--- config.mk ---
export PLATFORM = ihp-sg13g2
export DESIGN_NAME = pipeline_fetch
export DESIGN_NICKNAME = d
export VERILOG_FILES = /design/src/rtl/pipeline_fetch_pkg.sv /design/src/rtl/fetch_queue.sv /design/src/rtl/pipeline_fetch.sv
export SDC_FILE = /design/constraint.sdc
export NUM_CORES = 1
export LEC_CHECK = 0
export BUFFER_PORTS_ARGS = -buffer_cell sg13g2_buf_4
export CAP_MARGIN = 40
export CELL_PAD_IN_SITES_DETAIL_PLACEMENT = 1
export CELL_PAD_IN_SITES_GLOBAL_PLACEMENT = 1
export CORE_ASPECT_RATIO = 0.9
export CORE_UTILIZATION = 40
export CTS_BUF_LIST = sg13g2_buf_2 sg13g2_buf_4 sg13g2_buf_8
export DETAILED_ROUTE_END_ITERATION = 8
export GPL_ROUTABILITY_DRIVEN = 0
export PLACE_DENSITY = 0.83
export SLEW_MARGIN = 20
export SYNTH_ARGS = -nofsm -noshare
export SYNTH_HDL_FRONTEND = slang
export SYNTH_SLANG_ARGS = --single-unit
--- constraint.sdc ---
create_clock -name clock -period 4.2 [get_ports clock]
set_input_delay 0.42 -clock clock [delete_from_list [all_inputs] [get_ports clock]]
set_output_delay 0.42 -clock clock [all_outputs]
set_load 0.1 [all_outputs]
--- src/rtl/pipeline_fetch_pkg.sv ---
// pipeline_fetch_pkg: pc-select codes shared with pipeline_control, reset pc and fetch queue entry type.
package pipeline_fetch_pkg;
  localparam logic [31:0] DEFAULT_INITIAL_PC = 32'h0040_0000;
  localparam logic [1:0] CTL_PC_PC4 = 2'd0;
  localparam logic [1:0] CTL_PC_PC_IMM = 2'd1;
  localparam logic [1:0] CTL_PC_RS1_IMM = 2'd2;
  localparam logic [1:0] CTL_PC_PC4_BR = 2'd3;
  typedef struct packed {
    logic [31:0] pc;
    logic [31:0] inst;
  } fetch_entry_t;
  function automatic logic [31:0] redirect_target(input logic [1:0] sel, input logic [31:0] pc,
                                                  input logic [31:0] imm, input logic [31:0] rs1);
    return sel == CTL_PC_PC_IMM ? pc + imm :
           sel == CTL_PC_RS1_IMM ? (rs1 + imm) & ~32'h1 : pc + 32'd4;
  endfunction
endpackage

--- src/rtl/fetch_queue.sv ---
// fetch_queue: synchronous {pc,inst} FIFO with push/pop and a flush that wins over both.
module fetch_queue
  import pipeline_fetch_pkg::*;
#(
  parameter int DEPTH = 2,
  localparam int AW = $clog2(DEPTH),
  localparam int CW = AW + 1
) (
  input  logic         clock,
  input  logic         reset,
  input  logic         push,
  input  logic         pop,
  input  logic         flush,
  input  fetch_entry_t push_data,
  output logic [CW-1:0] count,
  output fetch_entry_t head
);
  fetch_entry_t mem [DEPTH];
  logic [AW-1:0] rd, wr;
  always_ff @(posedge clock or negedge reset)
    if (!reset) begin
      rd <= '0;
      wr <= '0;
      count <= '0;
    end else if (flush) begin
      rd <= '0;
      wr <= '0;
      count <= '0;
    end else begin
      rd <= rd + AW'(pop);
      wr <= wr + AW'(push);
      count <= count + CW'(push) - CW'(pop);
    end
  always_ff @(posedge clock)
    if (push && !flush) mem[wr] <= push_data;
  assign head = mem[rd];
endmodule

--- src/rtl/pipeline_fetch.sv ---
// pipeline_fetch: fetch pc, in-order imem requests, response queue to decode, redirect with wrong-path drop.
module pipeline_fetch
  import pipeline_fetch_pkg::*;
#(
  parameter logic [31:0] INITIAL_PC = DEFAULT_INITIAL_PC,
  parameter int QUEUE_DEPTH = 2
) (
  input  logic        clock,
  input  logic        reset,
  input  logic        ex_valid,
  input  logic [1:0]  next_pc_select,
  input  logic [31:0] ex_pc,
  input  logic [31:0] ex_imm,
  input  logic [31:0] ex_rs1,
  output logic        imem_req_valid,
  input  logic        imem_req_ready,
  output logic [31:0] imem_req_addr,
  input  logic        imem_resp_valid,
  input  logic [31:0] imem_resp_data,
  output logic        fetch_valid,
  input  logic        fetch_ready,
  output logic [31:0] fetch_pc,
  output logic [31:0] fetch_inst
);
  localparam int CW = $clog2(QUEUE_DEPTH) + 1;
  logic [31:0] pc, resp_pc;
  logic [CW-1:0] inflight, drop, count;
  logic [CW:0] occ;
  logic redirect, accept, resp_live, pop;
  fetch_entry_t head, push_entry;
  assign redirect = ex_valid && next_pc_select != CTL_PC_PC4;
  assign occ = {1'b0, inflight} + {1'b0, count};
  assign imem_req_valid = reset && !redirect && occ < (CW+1)'(QUEUE_DEPTH);
  assign imem_req_addr = pc;
  assign accept = imem_req_valid && imem_req_ready;
  assign resp_live = imem_resp_valid && drop == '0 && !redirect;
  assign pop = fetch_valid && fetch_ready && !redirect;
  // live requests since the last redirect are sequential and end at pc-4, so the oldest one's pc is derived
  assign resp_pc = pc - (32'(inflight - drop) << 2);
  assign push_entry = '{pc: resp_pc, inst: imem_resp_data};
  assign fetch_valid = count != '0;
  assign fetch_pc = head.pc;
  assign fetch_inst = head.inst;
  always_ff @(posedge clock or negedge reset)
    if (!reset) begin
      pc <= INITIAL_PC;
      inflight <= '0;
      drop <= '0;
    end else begin
      pc <= redirect ? redirect_target(next_pc_select, ex_pc, ex_imm, ex_rs1) : accept ? pc + 32'd4 : pc;
      inflight <= inflight + CW'(accept) - CW'(imem_resp_valid);
      drop <= redirect ? inflight - CW'(imem_resp_valid) : drop - CW'(imem_resp_valid && drop != '0);
    end
  fetch_queue #(.DEPTH(QUEUE_DEPTH)) u_queue (
    .clock(clock), .reset(reset), .push(resp_live), .pop(pop), .flush(redirect),
    .push_data(push_entry), .count(count), .head(head)
  );
  a_occ: assert property (@(posedge clock) disable iff (!reset) occ <= (CW+1)'(QUEUE_DEPTH));
  a_push_full: assert property (@(posedge clock) disable iff (!reset) !(resp_live && count == CW'(QUEUE_DEPTH)));
  a_drop: assert property (@(posedge clock) disable iff (!reset) drop <= inflight);
  a_resp_underflow: assert property (@(posedge clock) disable iff (!reset) !(imem_resp_valid && inflight == '0));
endmodule

==> flow_metrics.tcl, run 1 <==
set metrics [dict create \
    r2r_slack_ns 1.48 \
    cp_cell_sequence "buf_1, o21ai_1, a21o_1, a221oi_1, nand4_1, a21o_1, nor4_1, nand4_1, nor2_1, mux2_1, xor2_1, mux2_1" \
    drc_errors 0 \
    reg2reg_depth 12 \
    yosys.area_share.simple_pct 20.7 \
    grt-busiest-layer "Metal2" \
    portBuffers 233 \
    post-route-worst-setup-slack_ns 1.48 \
    violations "fanout limit" \
    ys.flop_type "dfrbpq_1" \
    clock.fmax_mhz 368 \
    min_to "imem_req_addr[1]" \
    vdd_ir_drop_max_v 0.00575 \
    post-cts-setup-buffers 0 \
    critical_path_class "flop to flop" \
    finClkSkew_ns 0.00988 \
    global_route.usage.metal3_pct 16.3 \
    min_period_ns 2.72 \
    antenna_found_initial 0 \
    clk_pin_slew_ns 0.03 \
    relSlewSlack_pct 80.9 \
    ant_nets 0 \
    cts.root.buffer_cell "buf_8" \
    postSynthAreaPerCell_um2 14.3 \
    ys_ff_latch 168 \
    die_area_um2 82900 \
    post-route-period-util_pct 64.8 \
    synthCells 1793 \
    hp-class "input pin to flop" \
    tightest_slew_ns 0.478 \
    hold_viol_final 0 \
    wl_um 66000 \
    viasPerCell 6.44 \
    rsz0062_at_grt "false" \
    setup_tns_ns 0 \
    first_global_vias 14300 \
    yosysWarnings 1 \
    die_w_um 302 \
    cts-buffers-inserted 49 \
    p_leak_nw 2050 \
    min_from "ex_valid" \
    row_count 63 \
    grt_usage_pct 10.2 \
    hold_buffers 0 \
    syn_area_um2 25600 \
    synthXorXnorAreaFrac_pct 9.47 \
    drt-wirelength-per-cell_um 31.5 \
    cpPeakStageDelay_ns 0.35 \
    grt_pass1_wl_um 101000 \
    cp.arrival_ns 2.91 \
    drv_slew 0 \
    power_density_nw_per_um2 286 \
    drive_gt1_share_pct 14.3 \
    n_antenna_cell 0 \
    use_metal2_pct 24.8 \
    grt_max_degree 17 \
    required_ns 4.39 \
    crit_slowest_cell "a221oi_1" \
    fp.dieH_um 275 \
    io_pins 234 \
    synth_compound_gate_area_share_pct 15.3 \
    core_area_um2 63300 \
    status "finished with violations" \
    synth_cell_types 36 \
    vias 13500 \
    grt_overflow 0 \
    cp_max_fo 7 \
    ys_seq_area_share_pct 32.2 \
    setup_violations 0 \
    ctsHtreeMaxLevel 5 \
    final_util_pct 47.4 \
    dp_hpwl_um 54500 \
    clkLatencyLatePin_ns 0.31 \
    end_kind "flop" \
    cts_num_sinks 168 \
    whs_path_depth 2 \
    grtUsagemetal4_pct 0.373 \
    fin_nets 2227 \
    initial_core_util_pct 40.4 \
    drt_iter0_markers 766 \
    area_delta_synth_final_pct 17.3 \
    drv_fanout 1 \
    r2r_start "imem_req_addr[3]" \
    maxCapViolations 0 \
    cts_resized 0 \
    pre_cts_ws_ns 1.36 \
    cts_tree "done" \
    crit_path_start_kind "flop" \
    synth_mux_area_share_pct 13.2 \
    dr.pass1.iters 5 \
    tap_cells 0 \
    cts_buffer_depth 3 \
    synth_comb_area_leader "simple AND/OR/NAND/NOR gates" \
    reg2reg_to "u_queue.mem[1][61]" \
]
[where the power goes]
| part | total (mW) | internal [mW] | switching [mW] |
|---|---|---|---|
| combinational | 3.92 | 1.35 | 2.57 |
| clock | 1.35 | 0.859 | 0.493 |
| sequential | 3.31 | 3.04 | 0.268 |
| total | 8.58 | 5.25 | 3.33 |
[layout make-up]
cell class	count	area (um^2)
Sequential cell	168	8230
Multi-Input combinational cell	1313	15000
Timing Repair Buffer	348	4220
Inverter	83	454
Tie cell	128	929
Clock buffer	49	1160
Fill cell	4473	33300
Clock inverter	8	43.5
[cells in the final DEF (no fill, tap or decap), drive strengths merged]
| master | Yosys | layout |
|---|---|---|
| inv | 83 | 91 |
| nand3b | 9 | 9 |
| a22oi | 33 | 33 |
| nand2b | 20 | 20 |
| and2 | 38 | 38 |
| tiehi | 1 | 128 |
| or4 | 10 | 10 |
| xor2 | 47 | 47 |
| nor2b | 11 | 11 |
| nor4 | 37 | 37 |
| o21ai | 133 | 133 |
| a221oi | 52 | 52 |
| nand4 | 31 | 31 |
| nand2 | 129 | 129 |
| and3 | 12 | 12 |
| dfrbpq | 168 | 168 |
| nor3 | 51 | 51 |
| xnor2 | 120 | 120 |
| a21oi | 110 | 110 |
| or3 | 10 | 10 |
| a21o | 44 | 44 |
| and4 | 7 | 7 |
| nor2 | 130 | 130 |
| mux2 | 186 | 186 |
| buf | 228 | 397 |
| or2 | 26 | 26 |
| nand3 | 67 | 67 |
[cells by family after synthesis]
group	count (synthesis)
other	1
xor gates and xnor gates	167
buffers and inverters	311
DFF	168
AOI/OAI and AO/OA	372
and+or+nand+nor	588
muxes	186
[cells in the mapped netlist (10+ instances only)]
library cell,number,share of area [%]
a21o_1,44,2.2
nand3_1,67,2.4
nand4_1,31,1.3
buf_2,23,0.82
xor2_1,47,2.7
mux2_1,186,13
and2_1,38,1.3
a221oi_1,52,2.9
nand2_1,129,3.7
xnor2_1,120,6.8
dfrbpq_1,168,32
nor2b_1,11,0.39
and3_1,12,0.60
or3_1,10,0.50
nor4_1,30,1.3
inv_1,82,1.7
nor3_1,49,1.7
nand2b_1,20,0.71
a22oi_1,33,1.4
nor2_1,129,3.7
a21oi_1,105,3.7
or2_1,26,0.92
buf_1,187,5.3
o21ai_1,133,4.7
[flip-flops by register name, indices dropped and copies added, names as in the netlist]
name / cells
inflight: 2
u_queue.rd: 1
drop: 2
imem_req_addr: 32
u_queue.count: 2
u_queue.mem: 128
u_queue.wr: 1
[metal layers]
| metal | share of wire [%] | routed length, um |
|---|---|---|
| Metal4 | 3.1 | 2010 |
| Metal2 | 52 | 34300 |
| Metal5 | 0.015 | 10 |
| Metal3 | 45 | 29700 |
[critical path: cells and delay by family, from the launching register on]
kind                   cells  cell delay (ns)
AO/OA/AOI/OAI              4             0.76
multiplexers               2             0.26
flip-flops                 1             0.20
AND/OR/NAND/NOR            4             1.05
XOR/XNOR                   1             0.15
buffers and inverters      1             0.20
[metrics by stage]
| stage | area, um^2 | std cells | hold slack, ns | power [mW] |
|---|---|---|---|---|
| after floorplan | 26500 | 1920 | 0.262 | 6.22 |
| after global placement | 28800 | 2040 | 0.272 | 7.14 |
| after detailed placement | 28800 | 2040 | 0.278 | 7.25 |
| after CTS | 30000 | 2097 | 0.259 | 8.64 |
| after global routing | 30000 | 2097 | 0.251 | 8.96 |
| final | 30000 | 2097 | 0.279 | 8.58 |
[worst max-delay path by stage]
stage	from	endpoint	slack [ns]	cells past startpoint
finish	imem_req_addr[3]	u_queue.mem[1][61]	1.48	12
global route	imem_req_addr[3]	u_queue.mem[1][61]	1.23	12
CTS	imem_req_addr[3]	u_queue.mem[1][61]	1.49	12
detailed placement	ex_imm[3]	imem_req_addr[28]	1.36	12
global placement	ex_imm[3]	imem_req_addr[28]	1.45	12
floorplan	next_pc_select[0]	imem_req_addr[29]	1.24	14
No activity file was read; power rests on OpenSTA's default activity.
==> inputs of run 2 (changes only) <==
Settings changed: PLACE_DENSITY 0.83 to 0.86.
Clock period 4.2 ns to 2.25 ns, I/O delays scaled along.
==> flow_metrics.tcl, run 2 (synthesized netlist as in run 1, its figures left out) <==
set metrics [dict create \
    reg2reg_depth 14 \
    min_from "ex_valid" \
    final_util_pct 48.6 \
    cpPeakStageDelay_ns 0.26 \
    status "finished with violations" \
    first_global_vias 14500 \
    wl_um 68400 \
    ctsHtreeMaxLevel 5 \
    drt_iter0_markers 812 \
    dr.pass1.iters 5 \
    fp.dieH_um 275 \
    drv_fanout 1 \
    metal4_length_um 2370 \
    maxCapViolations 0 \
    relSlewSlack_pct 84.0 \
    pre_cts_ws_ns -0.0465 \
    layout_common_cells "buf_4, buf_1, mux2_1" \
    hold_viol_final 0 \
    whs_path_depth 2 \
    r2r_slack_ns 0.04 \
    tap_cells 0 \
    reg2reg_to "u_queue.mem[0][49]" \
    clkLatencyLatePin_ns 0.31 \
    cts_tree "done" \
    row_count 63 \
    dp_hpwl_um 56300 \
    vdd_ir_drop_max_v 0.0115 \
    cts_num_sinks 168 \
    tightest_slew_ns 0.400 \
    p_leak_nw 2000 \
    drv_slew 0 \
    post_dp_cell_area_um2 29400 \
    crit_path_start_kind "flop" \
    required_ns 2.44 \
    cp_max_fo 5 \
    drc_errors 0 \
    die_w_um 302 \
    violations "fanout limit" \
    portBuffers 233 \
    final_common_cell "buf_4" \
    power_density_nw_per_um2 526 \
    finClkSkew_ns 0.00764 \
    cts.root.buffer_cell "buf_8" \
    grt_max_degree 17 \
    io_pins 234 \
    cts_buffer_depth 3 \
    largest_reg_flops 128 \
    clock.fmax_mhz 453 \
    cp_cell_sequence "xor2_1, nor4_2, a221oi_1, buf_2, nor3_2, a21oi_2, nor4_2, buf_1, o21ai_1, buf_1, nor4_1, a21oi_1, xnor2_1, mux2_1" \
    r2r_start "drop[1]" \
    crit_slowest_cell "nor4_2" \
    setup_violations 0 \
    power_mw 16.2 \
    post-route-worst-setup-slack_ns 0.0401 \
    die_area_um2 82900 \
    min_to "imem_req_addr[1]" \
    viasPerCell 6.32 \
    ant_nets 0 \
    area_delta_synth_final_pct 20.4 \
    end_kind "flop" \
    drive_gt1_share_pct 15.0 \
    drt-wirelength-per-cell_um 31.2 \
    post-route-period-util_pct 98.2 \
    core_area_um2 63300 \
    n_antenna_cell 0 \
    hp-class "input pin to flop" \
    grt_pass1_wl_um 104000 \
    setup_tns_ns 0 \
    grt_usage_pct 10.5 \
    placed_cells 2119 \
    fin_nets 2322 \
    fin_area_um2 30800 \
    initial_core_util_pct 40.4 \
    finalNonFillerCells 2192 \
    top_register "u_queue.mem" \
    vias 13800 \
    critical_path_class "flop to flop" \
    metal2Wirelength_um 35200 \
    min_period_ns 2.21 \
    clk_pin_slew_ns 0.03 \
    cp.arrival_ns 2.40 \
    grt_overflow 0 \
    metal3_length_um 30800 \
    whs_ns 0.0857 \
    antenna_found_initial 0 \
    cts-buffers-inserted 49 \
]
-- run 2: cell types whose count changed in the layout (fill, tap and decap cells not counted), moves of 3 or more --
cell and change:
dfrbpq_2 +3, buf_2 +18, buf_1 +74, dfrbpq_1 -3
buf_4 +3
-- run 2: cell type report --
class / count / area, um^2
timing repair buffer: 443 / 4960
multi-input combinational: 1313 / 15000
tie: 128 / 929
fill: 4488 / 32500
sequential: 168 / 8240
clock buffer: 49 / 1160
clock inverter: 8 / 43.5
inverter: 83 / 454
-- run 2: worst max-delay path by stage --
stage / startpoint / endpoint / slack [ns] / cells after the start
floorplan: next_pc_select[0] / imem_req_addr[29] / -0.002 / 14
global placement: ex_rs1[0] / imem_req_addr[12] / 0.04 / 13
detailed placement: imem_req_addr[2] / imem_req_addr[29] / -0.05 / 13
CTS: imem_req_addr[2] / imem_req_addr[29] / 0.01 / 13
global route: drop[1] / u_queue.mem[1][63] / -0.1 / 13
finish: drop[1] / u_queue.mem[0][49] / 0.04 / 14
-- run 2: metal layers --
| layer | global-route usage (%) | part of all wire, % | up-vias |
|---|---|---|---|
| Metal3 | 16.9 | 45 | 360 |
| Metal1 | - | - | 6972 |
| Metal2 | 25.6 | 51 | 6510 |
| Metal4 | 0.237 | 3.5 | 2 |
| Metal5 | 0 | 0.045 | - |
-- run 2: timing repair --
action	in CTS	in global routing
cloned	0	0
setup buffers	2	14
resized for setup	0	11
pin swaps	2	18
hold buffers	0	0
setup endpoints to repair	3	32
-- run 2: power by group --
part / internal (mW) / switching (mW) / total, mW
clock: 1.60 / 0.921 / 2.53
combinational: 2.60 / 4.89 / 7.49
sequential: 5.68 / 0.509 / 6.19
-- run 2: critical path, delay by kind of cell (launching register included) --
family,cells,cell delay [ns]
DFF,1,0.18
muxes,1,0.14
AOI/OAI and AO/OA,4,0.43
xor gates and xnor gates,2,0.29
buffers and inverters,3,0.39
and+or+nand+nor,4,0.69
==> inputs of run 3 (changes only) <==
Settings changed: CORE_MARGIN set to 25, PLACE_DENSITY 0.86 to 0.83.
Clock period 2.25 ns to 2.14 ns, I/O delays scaled along.
==> flow_metrics.tcl, run 3 (synthesized netlist as in run 1, its figures left out) <==
set metrics [dict create \
    setup_tns_ns -0.203 \
    drive_gt1_share_pct 15.9 \
    crit_path_start_kind "flop" \
    io_pins 234 \
    final_util_pct 49.4 \
    whs_ns 0.0747 \
    vias 14100 \
    r2r_start "drop[1]" \
    min_from "ex_valid" \
    required_ns 2.33 \
    fin_nets 2374 \
    core_area_um2 63300 \
    metal3_length_um 31600 \
    power_frac_clock_pct 15.6 \
    p_leak_nw 1960 \
    drt_iter0_markers 743 \
    die_w_um 317 \
    area_delta_synth_final_pct 22.2 \
    cts_buffer_depth 3 \
    power_density_nw_per_um2 548 \
    grt_usage_pct 9.76 \
    violations "fanout limit, setup timing" \
    end_kind "flop" \
    fp.dieH_um 290 \
    final_common_cell "buf_4" \
    multiInputGateArea_um2 15100 \
    drv_fanout 1 \
    power_frac_seq_pct 37.9 \
    metal2Wirelength_um 36700 \
    ctsHtreeMaxLevel 5 \
    tightest_slew_ns 0.389 \
    layout_common_cells "buf_4, buf_1, mux2_1" \
    tap_cells 0 \
    switching_share_pct 39.0 \
    ant_nets 0 \
    drv_slew 0 \
    min_period_ns 2.20 \
    drc_errors 0 \
    register_area_um2 8240 \
    setup_violations 6 \
    crit_start "drop[1]" \
    maxCapViolations 0 \
    dr.pass1.iters 5 \
    dp_hpwl_um 58500 \
    portBuffers 233 \
    finClkSkew_ns 0.00877 \
    vdd_ir_drop_max_v 0.0124 \
    pre_cts_ws_ns -0.187 \
    post-route-period-util_pct 103 \
    antenna_found_initial 0 \
    clock.fmax_mhz 455 \
    top_layer "Metal5" \
    grt_overflow 0 \
    cts.root.buffer_cell "buf_8" \
    clkLatencyLatePin_ns 0.31 \
    row_count 63 \
    wl_um 70800 \
    hold_buffers 0 \
    critical_path_class "flop to flop" \
    cts_tree "done" \
    cts_num_sinks 168 \
    metal4_length_um 2470 \
    switchingPower_mw 6.68 \
    cp_max_fo 4 \
    num-fill-cells 4512 \
    cts-buffers-inserted 49 \
    cp.arrival_ns 2.38 \
    hold_viol_final 0 \
    grt_pass1_wl_um 106000 \
    drt-wirelength-per-cell_um 31.5 \
    top_register "u_queue.mem" \
    largest_reg_flops 128 \
    first_global_vias 14800 \
    grt_max_degree 17 \
    power_frac_comb_pct 46.5 \
    viasPerCell 6.27 \
    rsz0062_at_grt "true" \
    p_int_mw 10.4 \
    hp-class "input pin to flop" \
    initial_core_util_pct 40.4 \
    clk_pin_slew_ns 0.03 \
    status "finished with violations" \
    die_area_um2 91800 \
    post-route-worst-setup-slack_ns -0.0576 \
    n_antenna_cell 0 \
    relSlewSlack_pct 84.5 \
]
## run 3: changes by cell type in the layout (fill, tap and decap cells not counted), sizes merged
cell,before,now
buf,492,544
## run 3: cell type report
class / instances / area share (%)
Clock inverter: 8 / 0.139
Multi-Input combinational cell: 1313 / 48.3
Inverter: 83 / 1.45
Clock buffer: 49 / 3.70
Sequential cell: 168 / 26.4
Timing Repair Buffer: 495 / 17.1
Tie cell: 128 / 2.97
## run 3: path summary, 6_finish.rpt
| path | to | slack [ns] | cells after the start |
|---|---|---|---|
| max in group asynchronous | u_queue.wr | 1.17 | 4 |
| max | u_queue.mem[1][57] | -0.06 | 14 |
| max reg2reg | u_queue.mem[1][57] | -0.06 | 14 |
| min reg2reg | u_queue.mem[0][36] | 0.28 | 2 |
| min | imem_req_addr[1] | 0.07 | 2 |
| min in group asynchronous | imem_req_addr[26] | 0.38 | 2 |
## run 3: critical path: stages, from the launching register on
cell	delay, ns
dfrbpq_2	0.19
xor2_1	0.13
nor4_2	0.14
a221oi_1	0.08
buf_2	0.12
nor3_2	0.12
a21oi_2	0.13
nor4_2	0.26
buf_2	0.16
nand3_1	0.13
buf_2	0.13
a21oi_2	0.09
a22oi_1	0.09
xnor2_1	0.18
mux2_1	0.14
## run 3: per-layer routing
layer   track usage [%]  vias to the layer above
Metal5                0                        -
Metal4            0.335                        4
Metal3             15.7                      326
Metal2             23.8                     6643
Metal1                -                     7093
## run 3: power groups by stage
stage	Combinational (mW)	Clock, mW	Sequential (mW)
3_3_place_gp	7.73	0	6.44
4_1_cts	7.94	2.69	6.50
2_1_floorplan	5.64	0	6.57
5_1_grt	8.43	2.82	6.60
6_report	7.96	2.67	6.49
3_5_place_dp	7.88	0	6.52
## run 3: per-stage QoR
stage	power (mW)	instances	cell area [um^2]
finish	17.1	2244	31300
global route	17.8	2244	31300
CTS	17.1	2221	31000
detailed placement	14.4	2163	29800
global placement	14.2	2163	29800
floorplan	12.2	1920	26600
## run 3: what timing repair did
action | in CTS | in global routing
resized for setup | 3 | 20
endpoints found under the setup margin | 10 | 45
cloned | 0 | 0
setup buffers | 1 | 23
pin swaps | 2 | 21
